### config.mk
export PLATFORM = ihp-sg13g2
export DESIGN_NAME = systolic_feeder
export DESIGN_NICKNAME = d
export VERILOG_FILES = /design/src/rtl/systolic_feeder.sv
export SDC_FILE = /design/constraint.sdc
export NUM_CORES = 1
export LEC_CHECK = 0
export BUFFER_PORTS_ARGS = -buffer_cell sg13g2_buf_4
export CAP_MARGIN = 25
export CORE_ASPECT_RATIO = 1.5
export CORE_MARGIN = 22
export CORE_UTILIZATION = 30
export CTS_CLUSTER_SIZE = 8
export DETAILED_ROUTE_END_ITERATION = 10
export GPL_ROUTABILITY_DRIVEN = 1
export SYNTH_ARGS = -nofsm -noshare
export SYNTH_HDL_FRONTEND = slang
export SYNTH_SLANG_ARGS = --single-unit
### constraint.sdc
create_clock -name clk -period 6.73 [get_ports clk]
set_input_delay 0.3365 -clock clk [delete_from_list [all_inputs] [get_ports clk]]
set_output_delay 0.3365 -clock clk [all_outputs]
set_load 0.05 [all_outputs]
### src/rtl/systolic_feeder.sv
// systolic_feeder: stores a depth x depth data matrix D and weight
// matrix W, then streams them diagonally skewed into a systolic array.
//
// Ports:
//   clk, reset          clock, asynchronous active-high reset
//   wr_en/wr_sel/wr_row write one row of D (wr_sel=0) or W (wr_sel=1)
//   wr_vec              row contents, column c at [bit_width*c +: bit_width]
//   start               request one feed run (IDLE only)
//   data_arr, wt_arr    registered skewed lanes, lane i = D/W[k-i][i]
//   control, busy       high from FEED cycle 0 through the last FLUSH cycle
//   done                one-cycle pulse on the first IDLE cycle after FLUSH
//   run_cnt             8-bit count of completed runs, only present when
//                       the macro FEEDER_RUN_COUNT_EN is defined
module systolic_feeder #(
    parameter int depth     = 4,
    parameter int bit_width = 8
) (
    input  logic                         clk,
    input  logic                         reset,
    input  logic                         wr_en,
    input  logic                         wr_sel,
    input  logic [$clog2(depth)-1:0]     wr_row,
    input  logic [bit_width*depth-1:0]   wr_vec,
    input  logic                         start,
    output logic [bit_width*depth-1:0]   data_arr,
    output logic [bit_width*depth-1:0]   wt_arr,
    output logic                         control,
    output logic                         busy,
`ifdef FEEDER_RUN_COUNT_EN
    output logic                         done,
    output logic [7:0]                   run_cnt
`else
    output logic                         done
`endif
);

    localparam int CW = $clog2(2 * depth);
    localparam logic [CW-1:0] LAST_FEED  = CW'(2 * depth - 2);
    localparam logic [CW-1:0] LAST_FLUSH = CW'(depth - 1);

    typedef enum logic [1:0] {
        IDLE  = 2'd0,
        FEED  = 2'd1,
        FLUSH = 2'd2
    } state_t;

    state_t                     state_q, state_d;
    logic [CW-1:0]              cnt_q, cnt_d;
    logic                       we;
    logic                       done_d;
    logic                       busy_d;
    logic [bit_width*depth-1:0] data_d, wt_d;

    logic [bit_width-1:0] d_mem [depth][depth];
    logic [bit_width-1:0] w_mem [depth][depth];

    // One counter serves both FEED and FLUSH; it restarts at 0 on
    // every state entry.
    always_comb begin
        state_d = state_q;
        cnt_d   = cnt_q;
        we      = 1'b0;
        unique case (state_q)
            IDLE: begin
                if (start) begin
                    state_d = FEED;
                    cnt_d   = '0;
                end else if (wr_en) begin
                    we = 1'b1;
                end
            end
            FEED: begin
                if (cnt_q == LAST_FEED) begin
                    state_d = FLUSH;
                    cnt_d   = '0;
                end else begin
                    cnt_d = cnt_q + 1'b1;
                end
            end
            FLUSH: begin
                if (cnt_q == LAST_FLUSH) begin
                    state_d = IDLE;
                    cnt_d   = '0;
                end else begin
                    cnt_d = cnt_q + 1'b1;
                end
            end
            default: begin
                state_d = IDLE;
                cnt_d   = '0;
            end
        endcase
    end

    // Outputs are computed from the next state/count so that the
    // registered lanes line up with the cycle they describe.
    always_comb begin
        busy_d = (state_d != IDLE);
        done_d = (state_q == FLUSH) && (state_d == IDLE);
        data_d = '0;
        wt_d   = '0;
        for (int i = 0; i < depth; i++) begin
            for (int r = 0; r < depth; r++) begin
                if (state_d == FEED && int'(cnt_d) == r + i) begin
                    data_d[i*bit_width +: bit_width] = d_mem[r][i];
                    wt_d[i*bit_width +: bit_width]   = w_mem[r][i];
                end
            end
        end
    end

    always_ff @(posedge clk or posedge reset) begin
        if (reset) begin
            state_q  <= IDLE;
            cnt_q    <= '0;
            data_arr <= '0;
            wt_arr   <= '0;
            control  <= 1'b0;
            busy     <= 1'b0;
            done     <= 1'b0;
        end else begin
            state_q  <= state_d;
            cnt_q    <= cnt_d;
            data_arr <= data_d;
            wt_arr   <= wt_d;
            control  <= busy_d;
            busy     <= busy_d;
            done     <= done_d;
        end
    end

    always_ff @(posedge clk or posedge reset) begin
        if (reset) begin
            for (int r = 0; r < depth; r++) begin
                for (int c = 0; c < depth; c++) begin
                    d_mem[r][c] <= '0;
                    w_mem[r][c] <= '0;
                end
            end
        end else if (we) begin
            for (int c = 0; c < depth; c++) begin
                if (wr_sel) begin
                    w_mem[wr_row][c] <= wr_vec[c*bit_width +: bit_width];
                end else begin
                    d_mem[wr_row][c] <= wr_vec[c*bit_width +: bit_width];
                end
            end
        end
    end

`ifdef FEEDER_RUN_COUNT_EN
    always_ff @(posedge clk or posedge reset) begin
        if (reset) begin
            run_cnt <= 8'd0;
        end else if (done_d) begin
            run_cnt <= run_cnt + 8'd1;
        end
    end
`endif

endmodule

Yosys cells after proc, flatten, opt, wreduce, memory -nomap -nowiden --
Index checks and enable logic that the tools add are counted. W data, S select, Z words.
Word-level totals: output and inout port bits 67, input port bits 39, register bits after elaboration 327, logic and storage cells 139
Cells by class: add/sub/neg operators 1, magnitude comparators 2, reduce and logical (&&, ||, !) cells 13, bitwise operators 1, equal/unequal tests 11, muxes and demuxes 73
Operators with widths (count):
- $mux W128 | 14
- $bwmux W128 | 8
- $mux W8 | 33
- $demux W32 S2 | 4
- $mux W32 | 1
- $mux W24 | 1
- $mux W16 | 1
- $eq A3 B3 Y1 const B | 5
- $eq A3 B2 Y1 const B | 3
- $logic_and A1 B1 Y1 | 9
- $mux W3 | 3
- $pmux W3 S3 | 1
- $mux W2 | 3
- $pmux W2 S3 | 1
- $eq A2 B1 Y1 const B | 2
- $logic_not A2 Y1 | 2
- $add A3 B1 Y3 const B | 1
- $ge A3 B3 Y1 const B | 1
- $logic_not A3 Y1 | 1
- $lt A3 B1 Y1 const B | 1
- $mux W1 | 3
- $not A2 Y3 | 1
- $eq A2 B2 Y1 const B | 1
- $reduce_bool A2 Y1 | 1

Depth between registers and ports, before layout --
Gate-level depths: netlist (run 1).
depth after elaboration 16, depth in mapped cells 8, gate-level depth less buffers 4

Least setup slack after synthesis (run 1) --
Ideal clock, no wire load.
path kind input-to-reg, start point input port start, end point register d_mem[0] (netlist bit), data arrival time 1.195 ns, setup slack 5.413 ns, buffers on the path 2, cell stages on the path 6, library setup time 0.122 ns, cells stage by stage nand2b_2 > or4_1 > buf_4 > nor3_2 > buf_8 > mux2_1
On the way: word-level cells in the longest chain between the ends 2
Ends and longest elaborated chain:
- from (decl) | line 24 | input logic start,
- $mux W1 | line 65 | if (start) begin
- $mux W1 | line 63 | unique case (state_q)
- to (signal, indexed assignment) | line 145 | d_mem[wr_row][c] <= wr_vec[c*bit_width +: bit_width];
- to (decl) | line 54 | logic [bit_width-1:0] d_mem [depth][depth];
No other way between the ends. A chain may end at the register's enable or synchronous reset.

Worst setup path in the final report (run 1) --
start point register cnt_q[1], end point register data_arr[6]
On the way: word-level cells in the longest chain between the ends 9, elaborated cells on any way between the ends 23, those cells by class add/sub: 1; eq/ne: 6; mux: 11; reduce/logical: 5
Ends and longest elaborated chain:
- from (decl) | line 48 | logic [CW-1:0] cnt_q, cnt_d;
- from (signal assigned) | line 123 | cnt_q <= cnt_d;
- $add A3 B1 Y3 (tied with other cells) | line 77, 85
- $mux W3 (tied with other cells) | line 81 | if (cnt_q == LAST_FLUSH) begin
- $pmux W3 S3 or $pmux W2 S3 (tied branches) | line 63
- $logic_not A3 Y1 or $eq A2 B1 Y1 (tied branches) | line 104 | if (state_d == FEED && int'(cnt_d) == r + i) begin
- $logic_and A1 B1 Y1 | line 104
- $mux W8 (3 in series) | line 104
- $mux W8 (*) | line 104
- via data_d[6] | line 52 | logic [bit_width*depth-1:0] data_d, wt_d;
- to (signal assigned) | line 124 | data_arr <= data_d;
- to (decl) | line 25 | output logic [bit_width*depth-1:0] data_arr,
Mark *: on every way through the listed nets, which the timed path passes. The rest lies on a longest branch.

==> impl_metrics.toml, run 1 <==
[outcome]
status = "finished clean"

[cts]
cts_max_level = 3
clk_path_buf_depth = 3
cts_hold_buf = 0
root_buffer = "buf_16"
postCtsSetupBuffers = 0
tritoncts = "done"
cts_buffers = 50
clkTransAtPathRegs_ns = 0.02
cts_resized = 0
clock_latency_ns = 0.28
clock-sinks = 327

[place]
routabilityCongestion = 0.4937
io_buffers = 105
dp_hpwl_microns = 34150
place_area_sq_um = 26010
pre_cts_ws_ns = 4.507

[final_layout]
finalNetCount = 1207
fill_cells = 4931
drive_above_1_share_pct = 14.74
seqCellArea_sq_um = 16020
antenna_cells = 0
multi_input_area_sq_um = 7495
finalInstanceArea_sq_um = 28600
synthToLayoutAreaGrowth_pct = 15.87

[synthesis]
synth_comb_area_leader = "multiplexers"
yosysTopAreaCell = "dfrbpq_1"
synth_seq_cells = 327
syn_area_per_cell_sq_um = 25.11
ys.flop_type = "dfrbpq_1"
synth_nets = 1022
synthMostInstantiatedCell = "dfrbpq_1"
synth-simple-area-share_pct = 4.830
synth_compound_area_share_pct = 6.414
syn_area_sq_um = 24680
synth.top_cells.by_count = "dfrbpq_1, mux2_1, a22oi_1"
synth_seq_area_share_pct = 64.91
muxShareOfSynthArea_pct = 19.12
syn_inst = 983
synthXorXnorAreaFrac_pct = 0
synth.top_cell.area_share_pct = 64.91
ys_types = 25
yosysWarnings = 1
yosys-top-cells-area = "dfrbpq_1, mux2_1, a22oi_1, buf_1, buf_8"

[worst_setup_path]
timing.rr.end = "data_arr[6]"
worstReg2RegStart = "cnt_q[1]"
max_stage_delay_ns = 0.63
crit_buf_inv = 3
path_max_fanout = 8
cp-end-kind = "flop"
cp.required_ns = 6.88
start_kind = "flop"
cp_cell_sequence = "nand3b_1, nor3_1, buf_1, buf_1, buf_1, a22oi_1, nand3_1"
startpoint = "cnt_q[1]"
cp_common_cell = "buf_1"
crit_family = "simple AND/OR/NAND/NOR gates"
r2r_cells = 7
reg2reg_slack_ns = 4.48
path_class = "reg -> reg"
cp_slowest_cell = "nor3_1"
arrival_ns = 2.41

[timing]
period_share_pct = 33.47
max_freq_mhz = 444.0
fin_ws_ns = 4.478
slew_violations = 0
fin_setup_tns_ns = 0
skew_ns = 0.005199
slew_headroom_pct = 72.02
setup_viol = 0
rsz0062_at_grt = "no"
drv_fanout = 0
worstMarginPinSlew_ns = 0.7015
hold_viol_final = 0
fin_crit_ns = 2.252

[floorplanning]
die_area_sq_um = 110000
core-area_sq_um = 81290
ios = 106
start_util_pct = 30.36
dieWidth_microns = 278.2
std_cell_rows = 92
die_height_microns = 395.3
tap_cells = 0

[global_routing]
grt_max_degree = 9
grt_pass1_vias = 9013
antenna_found_initial = 0
grt_pass1_wl_microns = 69740
grt.overflow.total = 0
grt_usage_pct = 5.581

[routing]
wirelength_microns = 46830
first_pass_iters = 4
drtIter0Drc = 358
routedWlPerCell_microns = 39.89
ant_nets = 0
vias = 8080
drc = 0
routed_via_density = 6.882

[min_path]
min_delay_worst_endpoint = "d_mem[19]"
hp-class = "in -> reg"
hold-path-cell-count = 2
min-delay-start = "wr_vec[11]"

[pwr]
leakage_nw = 3514
vdd_ir_drop_max_mv = 2.000
p_per_area_nw_per_um2 = 239.1

[run]
cap_violations = 0
[per-stage QoR]
stage	util [%]	instances	hold WS (ns)	power, mW
6_report	35.18	1174	0.2830	6.838
2_1_floorplan	-	983	0.2657	4.648
5_1_grt	35.18	1174	0.2319	7.080
3_3_place_gp	31.99	1116	0.2833	5.040
4_1_cts	35.18	1174	0.2402	6.887
3_5_place_dp	31.99	1116	0.2832	5.062
[kinds of logic after synthesis]
group | Yosys count
flops | 327
buf+inv | 107
simple gates | 131
compound gates | 158
mux | 260
[report_power, final]
part / internal, mW / switching, mW
registers: 3.57 / 0.222
clock network: 1.23 / 0.583
logic: 0.535 / 0.697
total: 5.33 / 1.50
[cells in the final DEF, fill, tap and decap left out]
master    Yosys  routed
dfrbpq_1    327     327
nand2_1      50      50
nand3_1      18      18
inv_1         6       7
or2_1         1       1
nand2b_2      1       1
nand2b_1      6       6
a21o_1        2       2
nand4_1       1       1
buf_4        14     105
nor3_1        4       4
mux2_1      260     260
nor2_1        4       4
nor2b_1      34      34
buf_16        0      57
nor3_2        6       6
or4_1         1       1
nor4_2        3       3
a22oi_1      77      77
a21oi_2       1       1
a21oi_1      39      39
o21ai_1      39      39
nand3b_1      2       2
buf_1        58     129
[metal layers]
layer   wire length, microns  global-route usage (%)  share of wire (%)
Metal2                 24250                   13.38                 52
Metal3                 22240                   9.339                 47
Metal4                   334                       0               0.71
Metal5                     0                       0                  0
[worst max path at each step]
stage / end / slack [ns] / cells after the start
3_5_place_dp: data_arr[6] / 4.51 / 7
5_1_grt: data_arr[6] / 4.28 / 7
4_1_cts: data_arr[6] / 4.48 / 7
6_report: data_arr[6] / 4.48 / 7
2_1_floorplan: busy / 0.68 / 1
3_3_place_gp: data_arr[6] / 4.59 / 7
[registers in the layout, summed over array words and instances, names as in the netlist]
register,cells
d_mem,128
done,1
wt_arr,32
state_q,2
cnt_q,3
data_arr,32
busy,1
w_mem,128
[cell type report]
class                   count  share of cell area (%)
inverters                   6                  0.1142
repair buffers            234                   8.603
clock buffers              57                   9.041
clock inverters             1                 0.01903
flip-flops and latches    327                   56.01
multi-input cells         549                   26.21
(Power assumes the default switching activity.)
==> run 2: changes to the inputs <==
--- a/config.mk
+++ b/config.mk
@@ -5,6 +5,7 @@
 export SDC_FILE = /design/constraint.sdc
 export NUM_CORES = 1
 export LEC_CHECK = 0
+export ABC_AREA = 1
 export BUFFER_PORTS_ARGS = -buffer_cell sg13g2_buf_4
 export CAP_MARGIN = 25
 export CORE_ASPECT_RATIO = 1.5
==> constraint.sdc (replaced) <==
create_clock -name clk -period 1.9 [get_ports clk]
set_input_delay 0.095 -clock clk [delete_from_list [all_inputs] [get_ports clk]]
set_output_delay 0.095 -clock clk [all_outputs]
set_load 0.05 [all_outputs]
==> impl_metrics.toml, run 2 <==
[floorplanning]
die_height_microns = 408.5
std_cell_rows = 96
core-area_sq_um = 88140
tap_cells = 0
die_area_sq_um = 117200
dieWidth_microns = 287
start_util_pct = 30.15
ios = 106

[synthesis]
syn_area_sq_um = 26570
yosys-top-cells-area = "dfrbpq_1, nand2_1, o21ai_1, nor2_1, nor3_1"
muxShareOfSynthArea_pct = 0
synth-simple-area-share_pct = 20.27
syn_area_per_cell_sq_um = 16.39
synth_seq_cells = 327
synth_seq_area_share_pct = 60.29
syn_inst = 1621
synth_nets = 1660
synth.top_cell.area_share_pct = 60.29
yosysTopAreaCell = "dfrbpq_1"
yosysWarnings = 1
synth.top_cells.by_count = "dfrbpq_1, nand2_1, o21ai_1"
synth_comb_area_leader = "simple AND/OR/NAND/NOR gates"
ys_types = 23
synthMostInstantiatedCell = "dfrbpq_1"
ys.flop_type = "dfrbpq_1"
synth_compound_area_share_pct = 10.52
synthXorXnorAreaFrac_pct = 0.05463

[cts]
tritoncts = "done"
cts_buffers = 50
cts_max_level = 3
clk_path_buf_depth = 3
root_buffer = "buf_16"
clock_latency_ns = 0.28
clkTransAtPathRegs_ns = 0.02
clock-sinks = 327
postCtsSetupBuffers = 0

[worst_setup_path]
cp_slowest_cell = "buf_1"
arrival_ns = 1.86
cp.required_ns = 2.04
path_class = "reg -> reg"
start_kind = "flop"
cp-end-kind = "flop"
cp_cell_sequence = "inv_2, nand3_1, nand2_2, nand2_2, nand2_1, nand3_1, buf_8, nor2_2, buf_1, a21oi_1, nand2_1"
max_stage_delay_ns = 0.25
path_max_fanout = 8

[min_path]
hp-class = "in -> reg"

[final_layout]
drive_above_1_share_pct = 12.22
synthToLayoutAreaGrowth_pct = 19.27
mostFrequentLayoutCell = "dfrbpq_1"
finalNetCount = 1948
antenna_cells = 0
final_cell_mix = "dfrbpq_1, nand2_1, o21ai_1"
stdcell_count = 1915
fill_cells = 5591
reg.largest.list = "d_mem x128, w_mem x128"

[pwr]
vdd_ir_drop_max_mv = 17.00
p_per_area_nw_per_um2 = 840.2
leakage_nw = 3731

[global_routing]
antenna_found_initial = 1
grt_pass1_wl_microns = 85740
grt_usage_pct = 6.335
grt.overflow.total = 0
grt_pass1_vias = 12020
grt_max_degree = 9

[routing]
routedWlPerCell_microns = 29.23
drc = 0
first_pass_iters = 5
routed_via_density = 6.105
wirelength_microns = 55980
drtIter0Drc = 579
vias = 11690
ant_nets = 0

[timing]
setup_viol = 0
skew_ns = 0.006100
hold_viol_final = 0
rsz0062_at_grt = "no"
slew_headroom_pct = 85.97
slew_violations = 0
worstMarginPinSlew_ns = 0.3519
fin_crit_ns = 1.721
period_share_pct = 90.61
drv_fanout = 0
max_freq_mhz = 580.9
fin_setup_tns_ns = 0

[place]
routabilityCongestion = 0.4990
io_buffers = 105
placedCellCount = 1827
dp_hpwl_microns = 42900

[outcome]
status = "finished clean"

[run]
cap_violations = 0
## run 2: layout make-up
| cell class | instances | area (sq um) | share of cell area [%] |
|---|---|---|---|
| repair buffers | 345 | 3759 | 11.86 |
| clock buffers | 57 | 2586 | 8.158 |
| flip-flops and latches | 327 | 16020 | 50.55 |
| inverters | 202 | 1119 | 3.532 |
| multi-input cells | 983 | 8203 | 25.88 |
| clock inverters | 1 | 5.443 | 0.01718 |
## run 2: routing by layer
metal / vias up / GRT usage [%] / routed length (microns)
Metal1: 5993 / - / -
Metal2: 5433 / 16.80 / 31090
Metal3: 266 / 9.244 / 23070
Metal4: 0 / 0.07724 / 1819
Metal5: - / 0 / 0
## run 2: cells by family after synthesis
family                 after synthesis
XOR/XNOR                             1
AND/OR/NAND/NOR                    674
buffers and inverters              311
flip-flops                         327
AO/OA/AOI/OAI                      308
## run 2: repair_timing
action | CTS | global route
hold endpoints to repair | 105 | 0
gates resized for setup | 0 | 2
hold buffers | 30 | 0
setup endpoints to repair | 0 | 15
## run 2: power by group
| group | internal, mW | switching, mW | total [mW] |
|---|---|---|---|
| Sequential | 13.1 | 0.655 | 13.7 |
| Clock | 4.36 | 2.11 | 6.47 |
| Combinational | 2.39 | 4.03 | 6.42 |
## run 2: critical path, delay by kind of cell (launching register included)
kind	cells	cell delay (ns)
simple gates	7	0.82
buf+inv	3	0.45
flops	1	0.21
compound gates	1	0.12
## run 2: final timing paths
| check | startpoint | to | slack, ns | depth (start not counted) |
|---|---|---|---|---|
| worst min-delay path | wr_vec[27] | d_mem[35] | 0.04 | 3 |
| worst max-delay path | cnt_q[0] | data_arr[20] | 0.18 | 11 |
| max in group asynchronous | reset | d_mem[53] | 1.14 | 5 |
| worst max register to register | cnt_q[0] | data_arr[20] | 0.18 | 11 |
| worst min register to register | d_mem[68] | d_mem[68] | 0.29 | 2 |
| min in group asynchronous | reset | data_arr[20] | 0.06 | 2 |
## run 2: stage by stage
step | hold slack (ns) | area [sq um] | utilization [%] | total power [mW] | worst slack [ns]
global placement | 0.2681 | 28600 | 32.45 | 20.05 | 0.1823
CTS | 0.006982 | 31680 | 35.95 | 26.76 | 0.1395
finish | 0.04388 | 31690 | 35.96 | 26.63 | 0.1785
global route | 0.008335 | 31690 | 35.96 | 27.85 | 0.02680
detailed placement | 0.2715 | 28600 | 32.45 | 20.20 | 0.1427
floorplan | 0.1944 | 26580 | - | 18.41 | 0.1754
==> run 3: changes to the inputs <==
--- a/config.mk
+++ b/config.mk
@@ -10,10 +10,11 @@
 export CAP_MARGIN = 25
 export CORE_ASPECT_RATIO = 1.5
 export CORE_MARGIN = 22
-export CORE_UTILIZATION = 30
+export CORE_UTILIZATION = 54
 export CTS_CLUSTER_SIZE = 8
 export DETAILED_ROUTE_END_ITERATION = 10
 export GPL_ROUTABILITY_DRIVEN = 1
+export PLACE_DENSITY = 0.79
 export SYNTH_ARGS = -nofsm -noshare
 export SYNTH_HDL_FRONTEND = slang
 export SYNTH_SLANG_ARGS = --single-unit
==> impl_metrics.toml, run 3 (synthesis gave the netlist of run 2 again) <==
[routing]
dr_wl_metal4_microns = 2886
wl_metal2_microns = 29290
routedWlPerCell_microns = 27.35
vias = 11980
drc = 0
routed_via_density = 6.242
route.metal3.wl_microns = 20320
ant_nets = 0
first_pass_iters = 4
drtIter0Drc = 724
wirelength_microns = 52490

[floorplanning]
start_util_pct = 54.71
tap_cells = 0
std_cell_rows = 71
ios = 106
core-area_sq_um = 48570
dieWidth_microns = 225.1
die_height_microns = 315.7
die_area_sq_um = 71070

[worst_setup_path]
max_stage_delay_ns = 0.25
cp_cell_sequence = "nor2_2, inv_1, nor2_2, inv_2, nor3_2, inv_4, nor2_2, buf_1, buf_1, nand2_1, o21ai_1"
cp_slowest_cell = "buf_1"
start_kind = "flop"
path_class = "reg -> reg"
cp.required_ns = 2.08
arrival_ns = 1.84
cp-end-kind = "flop"
path_max_fanout = 8
cp_common_cell = "nor2_2"

[outcome]
status = "finished clean"

[cts]
tritoncts = "done"
clkTransAtPathRegs_ns = 0.03
cts_max_level = 3
cts_resized = 0
cts_buffers = 50
clock-sinks = 327
root_buffer = "buf_8"
clk_path_buf_depth = 3
clock_latency_ns = 0.33

[timing]
slew_violations = 0
fin_setup_tns_ns = 0
hold_slack_ns = 0.04067
skew_ns = 0.01435
period_share_pct = 87.10
fin_crit_ns = 1.655
max_freq_mhz = 604.2
rsz0062_at_grt = "no"
hold_viol_final = 0
setup_viol = 0
drv_fanout = 0
worstMarginPinSlew_ns = 0.2824
slew_headroom_pct = 88.74

[final_layout]
post-route-util_pct = 64.92
synthToLayoutAreaGrowth_pct = 18.65
drive_above_1_share_pct = 11.78
final_cell_mix = "dfrbpq_1, nand2_1, o21ai_1"
finalNetCount = 1952
reg.largest.list = "d_mem x128, w_mem x128"
antenna_cells = 0
mostFrequentLayoutCell = "dfrbpq_1"

[pwr]
vdd_ir_drop_max_mv = 10.20
p_per_area_nw_per_um2 = 831.5
leakage_nw = 1304

[min_path]
hp-class = "in -> reg"

[global_routing]
grt.overflow.total = 0
grt_pass1_wl_microns = 81400
antenna_found_initial = 0
grt_usage_pct = 9.753
grt_pass1_vias = 11780
grt_max_degree = 9

[place]
io_buffers = 105
routabilityCongestion = 0.5045
dp_hpwl_microns = 39470

[run]
cap_violations = 0
## run 3: power breakdown
group | switching, mW | internal [mW]
Combinational | 4.09 | 2.41
Clock | 1.98 | 4.00
Sequential | 0.667 | 13.1
## run 3: stage by stage
stage          instances  power (mW)  area [sq um]  setup slack [ns]
6_report            1919       26.21         31530            0.2450
2_1_floorplan       1621       18.41         26580            0.1754
3_3_place_gp        1829       19.94         28610            0.3600
4_1_cts             1918       26.24         31510            0.2736
5_1_grt             1919       27.31         31530            0.1091
3_5_place_dp        1829       20.18         28610            0.3078
## run 3: metal layers
metal / share of wire [%] / global-route usage [%] / up-vias
Metal1: - / - / 5999
Metal4: 5.5 / 0.4631 / 0
Metal2: 56 / 27.18 / 5553
Metal5: 0 / 0 / -
Metal3: 39 / 13.13 / 427
## run 3: area by class of cell
cell class	count	area, sq um
Inverter	202	1119
Clock buffer	57	2390
Sequential cell	327	16020
Fill cell	2283	17040
Multi-Input combinational cell	983	8196
Timing Repair Buffer	349	3798
Clock inverter	1	5.443
## run 3: path summary, 6_finish.rpt
check                      slack, ns  depth (start not counted)       start         end
max                             0.25                         11  state_q[0]  d_mem[123]
min                             0.04                          3       start  state_q[0]
max reg2reg                     0.25                         11  state_q[0]  d_mem[123]
min reg2reg                     0.29                          2   d_mem[70]   d_mem[70]
max in group asynchronous       0.79                          6       reset  wt_arr[16]
min in group asynchronous       0.42                          3       reset  d_mem[104]
## run 3: critical path: cells and delay by family, from the launching register on
family          cells  cell delay (ns)
simple gates        5             0.60
buf+inv             5             0.68
compound gates      1             0.05
flops               1             0.19
## run 3: timing repair
| item | in CTS | in global routing |
|---|---|---|
| hold buffers | 31 | 1 |
| setup buffers | 0 | 0 |
| endpoints found under the hold margin | 164 | 2 |
